### config.mk
export PLATFORM = asap7
export DESIGN_NAME = decode_stage
export DESIGN_NICKNAME = d
export VERILOG_FILES = /design/src/rtl/decode_pkg.sv /design/src/rtl/regfile.sv /design/src/rtl/decode_stage.sv
export SDC_FILE = /design/constraint.sdc
export NUM_CORES = 2
export LEC_CHECK = 0
export BUFFER_PORTS_ARGS = -buffer_cell BUFx2_ASAP7_75t_R
export CORE_MARGIN = 2
export CORE_UTILIZATION = 50
export CORNER = WC
export DETAILED_ROUTE_END_ITERATION = 16
export GPL_TIMING_DRIVEN = 0
export HOLD_SLACK_MARGIN = 10.0
export PLACE_DENSITY = 0.69
export REMOVE_ABC_BUFFERS = 1
export SLEW_MARGIN = 40
export SYNTH_ARGS = -nofsm -noshare
export SYNTH_HDL_FRONTEND = slang
export SYNTH_SLANG_ARGS = --single-unit
### constraint.sdc
# times in ps, capacitances in fF
create_clock -name clk -period 6480 [get_ports clk]
set_input_delay 648 -clock clk [delete_from_list [all_inputs] [get_ports clk]]
set_output_delay 648 -clock clk [all_outputs]
set_load 2 [all_outputs]
### src/rtl/decode_pkg.sv
// rtl/decode_pkg.sv - shared decode constants and ALU operation encoding
// Purpose: opcode, funct3 and funct7 constants for the supported RV32I subset,
//          the ALU operation enum and the NOP instruction word.
// Ports:   none (package)
package decode_pkg;

  localparam logic [31:0] NOP_INST = 32'h0000_0013;  // addi x0,x0,0

  localparam logic [6:0] OP_RTYPE  = 7'b0110011;
  localparam logic [6:0] OP_IALU   = 7'b0010011;
  localparam logic [6:0] OP_LOAD   = 7'b0000011;
  localparam logic [6:0] OP_STORE  = 7'b0100011;
  localparam logic [6:0] OP_BRANCH = 7'b1100011;

  localparam logic [2:0] F3_ADD_SUB = 3'b000;
  localparam logic [2:0] F3_SLL     = 3'b001;
  localparam logic [2:0] F3_SLT     = 3'b010;
  localparam logic [2:0] F3_XOR     = 3'b100;
  localparam logic [2:0] F3_SRL_SRA = 3'b101;
  localparam logic [2:0] F3_OR      = 3'b110;
  localparam logic [2:0] F3_AND     = 3'b111;
  localparam logic [2:0] F3_LW      = 3'b010;
  localparam logic [2:0] F3_SW      = 3'b010;
  localparam logic [2:0] F3_BEQ     = 3'b000;

  localparam logic [6:0] F7_BASE = 7'b0000000;
  localparam logic [6:0] F7_ALT  = 7'b0100000;  // selects SUB / SRA

  typedef enum logic [3:0] {
    ALU_ADD = 4'd0,
    ALU_SUB = 4'd1,
    ALU_AND = 4'd2,
    ALU_OR  = 4'd3,
    ALU_XOR = 4'd4,
    ALU_SLT = 4'd5,
    ALU_SLL = 4'd6,
    ALU_SRL = 4'd7,
    ALU_SRA = 4'd8
  } alu_op_t;

endpackage

### src/rtl/regfile.sv
// rtl/regfile.sv - 32-entry register file with two bypassed read ports
// Purpose: integer register file; x0 reads as zero and ignores writes.
//          Reads are combinational and forward a same-cycle write.
// Ports:   clk, reset (async, active-high)
//          i_we, i_waddr, i_wdata     write port (commits at posedge)
//          i_raddr1/o_rdata1          read port 1
//          i_raddr2/o_rdata2          read port 2
module regfile #(
  parameter int XLEN = 32
) (
  input  logic            clk,
  input  logic            reset,
  input  logic            i_we,
  input  logic [4:0]      i_waddr,
  input  logic [XLEN-1:0] i_wdata,
  input  logic [4:0]      i_raddr1,
  output logic [XLEN-1:0] o_rdata1,
  input  logic [4:0]      i_raddr2,
  output logic [XLEN-1:0] o_rdata2
);

  logic [XLEN-1:0] r_mem [32];
  logic            w_wr_live;

  assign w_wr_live = i_we && (i_waddr != 5'd0);

  always_ff @(posedge clk or posedge reset) begin
    if (reset) begin
      for (int i = 0; i < 32; i++) begin
        r_mem[i] <= '0;
      end
    end else if (w_wr_live) begin
      r_mem[i_waddr] <= i_wdata;
    end
  end

  // Forwarding lets a consumer in decode see the value being written back
  // this cycle without waiting for the array to update.
  assign o_rdata1 = (i_raddr1 == 5'd0)                   ? '0      :
                    (w_wr_live && i_waddr == i_raddr1)   ? i_wdata :
                                                           r_mem[i_raddr1];
  assign o_rdata2 = (i_raddr2 == 5'd0)                   ? '0      :
                    (w_wr_live && i_waddr == i_raddr2)   ? i_wdata :
                                                           r_mem[i_raddr2];

endmodule

### src/rtl/decode_stage.sv
// rtl/decode_stage.sv - RV32I subset decode stage with IF/ID register and regfile
// Purpose: registers fetch output in IF/ID (flush > stall > load), decodes
//          R/I-ALU/lw/sw/beq into controls and immediate, reads operands.
// Ports:   clk, reset (async, active-high)
//          if_valid/if_inst/if_pc      fetch word
//          stall, flush                IF/ID hold / invalidate
//          wb_en/wb_rd/wb_data         register write-back
//          id_valid, id_pc, rs1/rs2/rd, rs1_data/rs2_data, imm
//          alu_op, alu_src, mem_read, mem_write, reg_write, mem_to_reg,
//          branch, illegal             decoded controls (gated by id_valid)
module decode_stage #(
  parameter int          XLEN     = 32,
  parameter logic [31:0] NOP_INST = decode_pkg::NOP_INST
) (
  input  logic            clk,
  input  logic            reset,
  input  logic            if_valid,
  input  logic [31:0]     if_inst,
  input  logic [31:0]     if_pc,
  input  logic            stall,
  input  logic            flush,
  input  logic            wb_en,
  input  logic [4:0]      wb_rd,
  input  logic [XLEN-1:0] wb_data,
  output logic            id_valid,
  output logic [31:0]     id_pc,
  output logic [4:0]      rs1,
  output logic [4:0]      rs2,
  output logic [4:0]      rd,
  output logic [XLEN-1:0] rs1_data,
  output logic [XLEN-1:0] rs2_data,
  output logic [XLEN-1:0] imm,
  output logic [3:0]      alu_op,
  output logic            alu_src,
  output logic            mem_read,
  output logic            mem_write,
  output logic            reg_write,
  output logic            mem_to_reg,
  output logic            branch,
  output logic            illegal
);

  import decode_pkg::*;

  logic        r_valid;
  logic [31:0] r_inst;
  logic [31:0] r_pc;

  // Flush keeps the PC so the slot still carries a meaningful address.
  always_ff @(posedge clk or posedge reset) begin
    if (reset) begin
      r_valid <= 1'b0;
      r_inst  <= NOP_INST;
      r_pc    <= 32'd0;
    end else if (flush) begin
      r_valid <= 1'b0;
      r_inst  <= NOP_INST;
    end else if (!stall) begin
      r_valid <= if_valid;
      r_inst  <= if_inst;
      r_pc    <= if_pc;
    end
  end

  logic [6:0] w_opcode;
  logic [2:0] w_funct3;
  logic [6:0] w_funct7;

  assign w_opcode = r_inst[6:0];
  assign w_funct3 = r_inst[14:12];
  assign w_funct7 = r_inst[31:25];

  alu_op_t w_alu_op;
  logic    w_alu_src;
  logic    w_mem_read;
  logic    w_mem_write;
  logic    w_reg_write;
  logic    w_mem_to_reg;
  logic    w_branch;
  logic    w_illegal;

  always_comb begin
    w_alu_op     = ALU_ADD;
    w_alu_src    = 1'b0;
    w_mem_read   = 1'b0;
    w_mem_write  = 1'b0;
    w_reg_write  = 1'b0;
    w_mem_to_reg = 1'b0;
    w_branch     = 1'b0;
    w_illegal    = 1'b0;
    case (w_opcode)
      OP_RTYPE: begin
        w_reg_write = 1'b1;
        case (w_funct3)
          F3_ADD_SUB: w_alu_op = w_funct7[5] ? ALU_SUB : ALU_ADD;
          F3_SLL:     w_alu_op = ALU_SLL;
          F3_SLT:     w_alu_op = ALU_SLT;
          F3_XOR:     w_alu_op = ALU_XOR;
          F3_SRL_SRA: w_alu_op = w_funct7[5] ? ALU_SRA : ALU_SRL;
          F3_OR:      w_alu_op = ALU_OR;
          F3_AND:     w_alu_op = ALU_AND;
          default:    w_illegal = 1'b1;  // sltu not supported
        endcase
        // The alternate funct7 is only meaningful for sub and sra.
        if (!(w_funct7 == F7_BASE ||
              (w_funct7 == F7_ALT &&
               (w_funct3 == F3_ADD_SUB || w_funct3 == F3_SRL_SRA)))) begin
          w_illegal = 1'b1;
        end
      end
      OP_IALU: begin
        w_reg_write = 1'b1;
        w_alu_src   = 1'b1;
        case (w_funct3)
          F3_ADD_SUB: w_alu_op = ALU_ADD;
          F3_SLL: begin
            w_alu_op = ALU_SLL;
            if (w_funct7 != F7_BASE) w_illegal = 1'b1;
          end
          F3_SLT:     w_alu_op = ALU_SLT;
          F3_XOR:     w_alu_op = ALU_XOR;
          F3_SRL_SRA: begin
            if (w_funct7 == F7_BASE)     w_alu_op = ALU_SRL;
            else if (w_funct7 == F7_ALT) w_alu_op = ALU_SRA;
            else                         w_illegal = 1'b1;
          end
          F3_OR:      w_alu_op = ALU_OR;
          F3_AND:     w_alu_op = ALU_AND;
          default:    w_illegal = 1'b1;  // sltiu not supported
        endcase
      end
      OP_LOAD: begin
        if (w_funct3 == F3_LW) begin
          w_reg_write  = 1'b1;
          w_alu_src    = 1'b1;
          w_mem_read   = 1'b1;
          w_mem_to_reg = 1'b1;
        end else begin
          w_illegal = 1'b1;
        end
      end
      OP_STORE: begin
        if (w_funct3 == F3_SW) begin
          w_alu_src   = 1'b1;
          w_mem_write = 1'b1;
        end else begin
          w_illegal = 1'b1;
        end
      end
      OP_BRANCH: begin
        if (w_funct3 == F3_BEQ) begin
          w_branch = 1'b1;
          w_alu_op = ALU_SUB;
        end else begin
          w_illegal = 1'b1;
        end
      end
      default: w_illegal = 1'b1;
    endcase
    // An unsupported encoding must not leave any partial control asserted.
    if (w_illegal) begin
      w_alu_op     = ALU_ADD;
      w_alu_src    = 1'b0;
      w_mem_read   = 1'b0;
      w_mem_write  = 1'b0;
      w_reg_write  = 1'b0;
      w_mem_to_reg = 1'b0;
      w_branch     = 1'b0;
    end
  end

  // Immediate format follows the opcode alone.
  logic [XLEN-1:0] w_imm;

  always_comb begin
    w_imm = '0;
    case (w_opcode)
      OP_IALU, OP_LOAD:
        w_imm = {{(XLEN-12){r_inst[31]}}, r_inst[31:20]};
      OP_STORE:
        w_imm = {{(XLEN-12){r_inst[31]}}, r_inst[31:25], r_inst[11:7]};
      OP_BRANCH:
        w_imm = {{(XLEN-13){r_inst[31]}}, r_inst[31], r_inst[7],
                 r_inst[30:25], r_inst[11:8], 1'b0};
      default: w_imm = '0;
    endcase
  end

  regfile #(.XLEN(XLEN)) u_regfile (
    .clk      (clk),
    .reset    (reset),
    .i_we     (wb_en),
    .i_waddr  (wb_rd),
    .i_wdata  (wb_data),
    .i_raddr1 (r_inst[19:15]),
    .o_rdata1 (rs1_data),
    .i_raddr2 (r_inst[24:20]),
    .o_rdata2 (rs2_data)
  );

  assign id_valid   = r_valid;
  assign id_pc      = r_pc;
  assign rs1        = r_inst[19:15];
  assign rs2        = r_inst[24:20];
  assign rd         = r_inst[11:7];
  assign imm        = w_imm;
  assign alu_op     = r_valid ? w_alu_op : ALU_ADD;
  assign alu_src    = r_valid & w_alu_src;
  assign mem_read   = r_valid & w_mem_read;
  assign mem_write  = r_valid & w_mem_write;
  assign reg_write  = r_valid & w_reg_write;
  assign mem_to_reg = r_valid & w_mem_to_reg;
  assign branch     = r_valid & w_branch;
  assign illegal    = r_valid & w_illegal;

endmodule

=== Yosys cells after proc, flatten, opt, wreduce, memory -nomap -nowiden ===
Cells that the tools add are included.

* Multiplexer cells: 49
* Eq/ne operators: 15
* Multipliers: 0
* Order comparisons: 4
* Bitwise logic cells: 11
* $add $sub $neg: 0
* Shift operators: 0
* Reduce and logical (&&, ||, !) cells: 19
* Div/mod/pow operators: 0

{| class="wikitable"
|+ Operators with widths
! operator !! number
|-
| bitwise mux 1024 bit || 1
|-
| two-way mux 32 bit || 11
|-
| binary-select mux 32 bit (select 5 bit) || 2
|-
| demux 32 bit (select 5 bit) || 1
|-
| case mux 32 bit (3 select lines) || 1
|-
| case mux 4 bit (7 select lines) || 1
|-
| case mux 4 bit (6 select lines) || 1
|-
| == test 7 x 6 -> 1 bit, second input constant || 3
|-
| two-way mux 1 bit || 21
|-
| two-way mux 4 bit || 5
|-
| greater-or-equal comparator 6 bit, second input constant || 3
|-
| NOT 5 -> 6 bit || 3
|-
| == test 3 bit, second input constant || 4
|-
| case mux 4 bit (3 select lines) || 1
|-
| == test 5 bit || 2
|-
| logical NOT 5 bit || 2
|-
| == test 7 x 2 -> 1 bit, second input constant || 1
|-
| == test 7 x 5 -> 1 bit, second input constant || 1
|-
| == test 7 bit, second input constant || 1
|-
| logical NOT 7 bit || 1
|-
| nonzero test 7 bit || 1
|-
| OR reduction 7 bit || 1
|-
| bitwise AND 1 bit || 6
|-
| less-than comparator 6 x 1 -> 1 bit, second input constant || 1
|-
| other kinds (14) || 23
|}

* Register bits: 1,089
* ROM bits: 0
* Output and inout port bits: 155
* Bits in latches: 0
* Logic and storage cells: 133
* Memories: 0
* Bits in writable memories: 0
* Bits of input ports: 107

=== Logic depth before layout (Yosys ltp) ===
* Depth after elaboration: 8
* Gate-level depth with buffers: 11
* Gate-level depth less buffers: 6

=== By module ===
Synthesis repeated with hierarchy kept, for this count alone.

* Cells, all modules: 7,471
* Area, all modules: 984.996 um^2

{| class="wikitable"
|+ By module, submodules not included
! module !! instances !! area an instance (um^2) !! sequential area each (um^2) !! cells an instance
|-
| regfile || 1 || 930.000 || 376.047 || 7,047
|-
| decode_stage || 1 || 54.996 || 24.640 || 424
|}

=== Least setup slack after synthesis ===
Ideal clock, no wire load.

* Path type: input port to output port
* From: input port wb_rd[1]
* To: output port rs1_data[21]
* Slack: 4,809.0 ps
* Data arrival time: 1,023.0 ps
* Cell stages on the path: 9
* Required time: 5,832.0 ps
* Path buffers: 4
* Path through: BUFx2 -> XOR2x2 -> AND3x1 -> AND4x1 -> BUFx3 -> NOR2x1 -> BUFx2 -> AO32x1 -> BUFx2

* Cells in the longest elaborated chain, start to end: 5
* Elaborated cells between the ends (all ways): 6
* Classes of those cells: eq/ne (1); mux (2); reduce/logical (3)

{| class="wikitable"
|+ Ends and longest elaborated chain
! item !! RTL line !! RTL
|-
| start, declared || decode_stage.sv:23 || <nowiki>input logic [4:0] wb_rd,</nowiki>
|-
| nonzero test 5 bit || regfile.sv:25 || <nowiki>assign w_wr_live = i_we && (i_waddr != 5'd0);</nowiki>
|-
| logical AND 1 bit || regfile.sv:25 ||
|-
| logical AND 1 bit (*) || regfile.sv:40 || <nowiki>(w_wr_live && i_waddr == i_raddr1) ? i_wdata :</nowiki>
|-
| two-way mux 32 bit (*) || regfile.sv:40 ||
|-
| two-way mux 32 bit (*) || regfile.sv:39 || <nowiki>assign o_rdata1 = (i_raddr1 == 5'd0) ? '0 :</nowiki>
|-
| end, declared || decode_stage.sv:30 || <nowiki>output logic [XLEN-1:0] rs1_data,</nowiki>
|}

Every way passes the cells marked *; elsewhere a longest branch is shown, timed or not.

=== Worst setup path in the final report ===
* From: register r_inst[20]
* To: output port rs2_data[21]

* Cells in the longest elaborated chain, start to end: 6
* Elaborated cells between the ends (all ways): 9
* Classes of those cells: eq/ne (1); mux (5); bitwise (1); reduce/logical (2)

{| class="wikitable"
|+ Ends and longest elaborated chain
! item !! RTL line !! RTL
|-
| start, declared || decode_stage.sv:46 || <nowiki>logic [31:0] r_inst;</nowiki>
|-
| start signal, assigned || decode_stage.sv:60 || <nowiki>r_inst <= if_inst;</nowiki>
|-
| NOT 5 -> 6 bit (not written as such) || regfile.sv:44 || <nowiki>r_mem[i_raddr2];</nowiki>
|-
| binary-select mux 32 bit (select 5 bit) || regfile.sv:44 ||
|-
| two-way mux 32 bit (not written as such) (2 in series) || regfile.sv:44 ||
|-
| two-way mux 32 bit || regfile.sv:43 || <nowiki>(w_wr_live && i_waddr == i_raddr2) ? i_wdata :</nowiki>
|-
| two-way mux 32 bit (*) || regfile.sv:42 || <nowiki>assign o_rdata2 = (i_raddr2 == 5'd0) ? '0 :</nowiki>
|-
| end, declared || decode_stage.sv:31 || <nowiki>output logic [XLEN-1:0] rs2_data,</nowiki>
|}

Every way passes the cells marked *; elsewhere a longest branch is shown, timed or not. The select of a mux whose other input is x is not followed.

==> results.ini <==
[drt]
ant_nets=0
m2_length_um=9230
post-route-drc-count=0
dr_wl_m4_um=5140
drt-total-wl_um=30300
dr.first_iter.drc_count=2374
vias_per_cell=8.49
m3WireLength_um=14900
vias=82989
wl_per_cell_um=3.10
drtPass1Iterations=6

[min_path]
hp-class=reg2reg

[job]
drv_cap=0

[synthesis]
ys_top_cells_by_count=NAND2x1 (1623), OA21x2 (1113), DFFASRHQNx1 (1057)
seq_area_frac_synth_pct=40.5
yosys_most_used_dff=DFFASRHQNx1
synth_cell_type_count=43
syn_inst=7525
yosysWarnings=1
ys_ff_latch=1057
syn_avg_cell_area_um2=0.132
synth_area_um2=991
synthXorXnorAreaFrac_pct=0.180
synth_compound_area_share_pct=29.1
ys_top_cells_by_area=DFFASRHQNx1 (40%), NAND2x1 (14%), OA21x2 (11%)
synthSimpleGateAreaFrac_pct=21.6
synth_top_area_cell=DFFASRHQNx1
synth_comb_area_leader=compound AO/OA/AOI/OAI gates
synthArstFlopShare_pct=100
synth_top_area_share_pct=40.5
synth-adder-area-share_pct=0
yosysMostFrequentCell=NAND2x1

[layout]
area_growth_pct=18.7
final_layout_size_suffix_gt1_share_pct=41.0
fin_cells=9774
antenna_cells=0
fin_area_um2=1180
layout.nets=9425

[setup_path]
cp_slowest_cell=DFFASRHQNx1
worstPathRequired_ps=5832
critical_path_peak_fanout=8
critical_path_arrival_ps=1273
path_common_cell=BUFx3
worstSetupPathType=reg2out
cpLargestDelayFamily=buffers and inverters
cp_num_buf_inv=19
cpPeakStageDelay_ps=110
crit_path_start_kind=register
worst_setup_path_end_kind=primary output

[pwr]
p_clk_share_pct=28.0
pwr-share-comb_pct=33.2
cellLeakagePower_nw=13300
p_per_area_nw_per_um2=457
seqPwrFrac_pct=38.8
ir_drop_mv=0.256
switching_share_pct=28.7
switching_power_w=0.000154
power.internal_w=0.000370

[die]
die_y_um=48.5
die-area_um2=2350
fp.coreArea_um2=1970
io-pin-count=262
fp.dieW_um=48.5
start_util_pct=50.3
rows=164

[clocking]
cts_num_sinks=1057
clkLatencyLatePin_ps=131
cts_resized=0
cts_setup_buffers=0
htree_num_levels=3
ctsHoldBuffers=0
clockBufferDepth=3
cts_root_buffer=BUFx16f
cts_made_buffers=66
cts.clk_slew.worst_paths_ps=21
cts_tree=done

[run_status]
status=finished, final reports clean

[global_route]
grtUsageTotal_pct=14.8
grt_pass1_wl_um=43700
grt_max_degree=48
grt-ovfl-total=0
grt_pass1_vias=70227

[timing]
slew_viol_final=0
hold_slack_ps=103
maxSlewHeadroom_pct=35.5
tightest_slew_ps=206
fmax_mhz=521
fin_skew_ps=0
setup_viol=0
rsz0062_at_grt=no
fin_crit_sh_pct=29.6
period_minus_slack_ps=1921
finalHoldViolCount=0

[place]
place_inst=9611
hpwl_um=23400
portBuffers=261
postPlaceCellArea_um2=1130
gp_congestion=0.565

## power groups by stage
stage	sequential, W	combinational (W)	clock, W
after floorplan	0.000225	0.000153	0
after global placement	0.000235	0.000183	0
after detailed placement	0.000211	0.000175	0
after CTS	0.000208	0.000175	0.000150
after global routing	0.000211	0.000185	0.000155
final	0.000209	0.000178	0.000151
## logic make-up after synthesis
family | after synthesis
xor gates and xnor gates | 11
AOI/OAI and AO/OA | 2712
buffers and inverters | 1313
and+or+nand+nor | 2431
DFF | 1057
other | 1
## routing by layer
| metal | track usage, % | up-vias | share of wire, % |
|---|---|---|---|
| M1 | - | 28175 | - |
| M2 | 34.0 | 46120 | 30 |
| M3 | 30.6 | 7940 | 49 |
| M4 | 4.28 | 711 | 17 |
| M5 | 3.40 | 25 | 3.4 |
| M6 | 0.0156 | 18 | 0.033 |
| M7 | 0.196 | - | 0.15 |
## worst register-to-register path, stage by stage, from the launching register on
cell and delay (ps):
DFFASRHQNx1 115, BUFx3 56, BUFx3 43, BUFx3 43, BUFx3 43, BUFx3 41, BUFx3 39, BUFx4f 41
BUFx6f 34, INVx6 34, BUFx16f 54, BUFx16f 42, BUFx16f 54, NAND2x1 35, AOI21x1 21
## path summary, 6_finish.rpt
path                                                    endpoint  cells past startpoint  slack [ps]                        startpoint
worst min-delay path            u_regfile.r_mem[473]$_DFFE_PP0P_                      2         103  u_regfile.r_mem[473]$_DFFE_PP0P_
max in group asynchronous                  r_inst[0]$_DFFE_PP1P_                     11        5457                             reset
worst max-delay path                                rs2_data[21]                     25        4559            r_inst[20]$_DFFE_PP0P_
worst min register to register  u_regfile.r_mem[473]$_DFFE_PP0P_                      2         103  u_regfile.r_mem[473]$_DFFE_PP0P_
worst max register to register            r_inst[15]$_DFFE_PP0P_                     14        5753            r_inst[15]$_DFFE_PP0P_
min in group asynchronous       u_regfile.r_mem[374]$_DFFE_PP0P_                      2         536                             reset
## cell type report
cell class	count	area, µm²
clock inverter	13	1.17
timing repair buffer	1516	156
sequential	1057	401
fill	9973	792
tie	1057	46.2
multi-input combinational	5154	504
tap	411	12.0
inverter	466	21.1
clock buffer	100	34.2
## flip-flops by register name, indices dropped and copies added, names as in the netlist
name             flops
id_valid             1
id_pc               32
u_regfile.r_mem    992
r_inst              32
## cell usage in the layout, fill, tap and decap left out, types with 64 or more instances in the layout
| cell type | synthesis | routed |
|---|---|---|
| AND2x2 | 255 | 255 |
| BUFx2 | 735 | 269 |
| AOI21x1 | 66 | 66 |
| BUFx4f | 8 | 70 |
| OA211x2 | 724 | 724 |
| OA21x2 | 1113 | 1113 |
| TIEHIx1 | 1 | 1057 |
| AND3x1 | 102 | 102 |
| AO21x1 | 575 | 575 |
| BUFx24 | 0 | 64 |
| OR3x1 | 330 | 330 |
| DFFASRHQNx1 | 1057 | 1057 |
| NAND2x1 | 1623 | 1623 |
| BUFx3 | 84 | 945 |
| BUFx6f | 17 | 143 |
| INVx1 | 464 | 452 |
## metrics by stage
step	utilization [%]	TNS [ps]	power [W]	setup slack, ps
after floorplan	-	-6817	0.000379	-562
after global placement	50.9	-1225080	0.000418	-2705
after detailed placement	57.6	0	0.000385	4601
after CTS	59.4	0	0.000534	4556
after global routing	59.8	0	0.000551	4527
final	59.8	0	0.000538	4559
No activity file was read; power rests on OpenSTA's default activity.
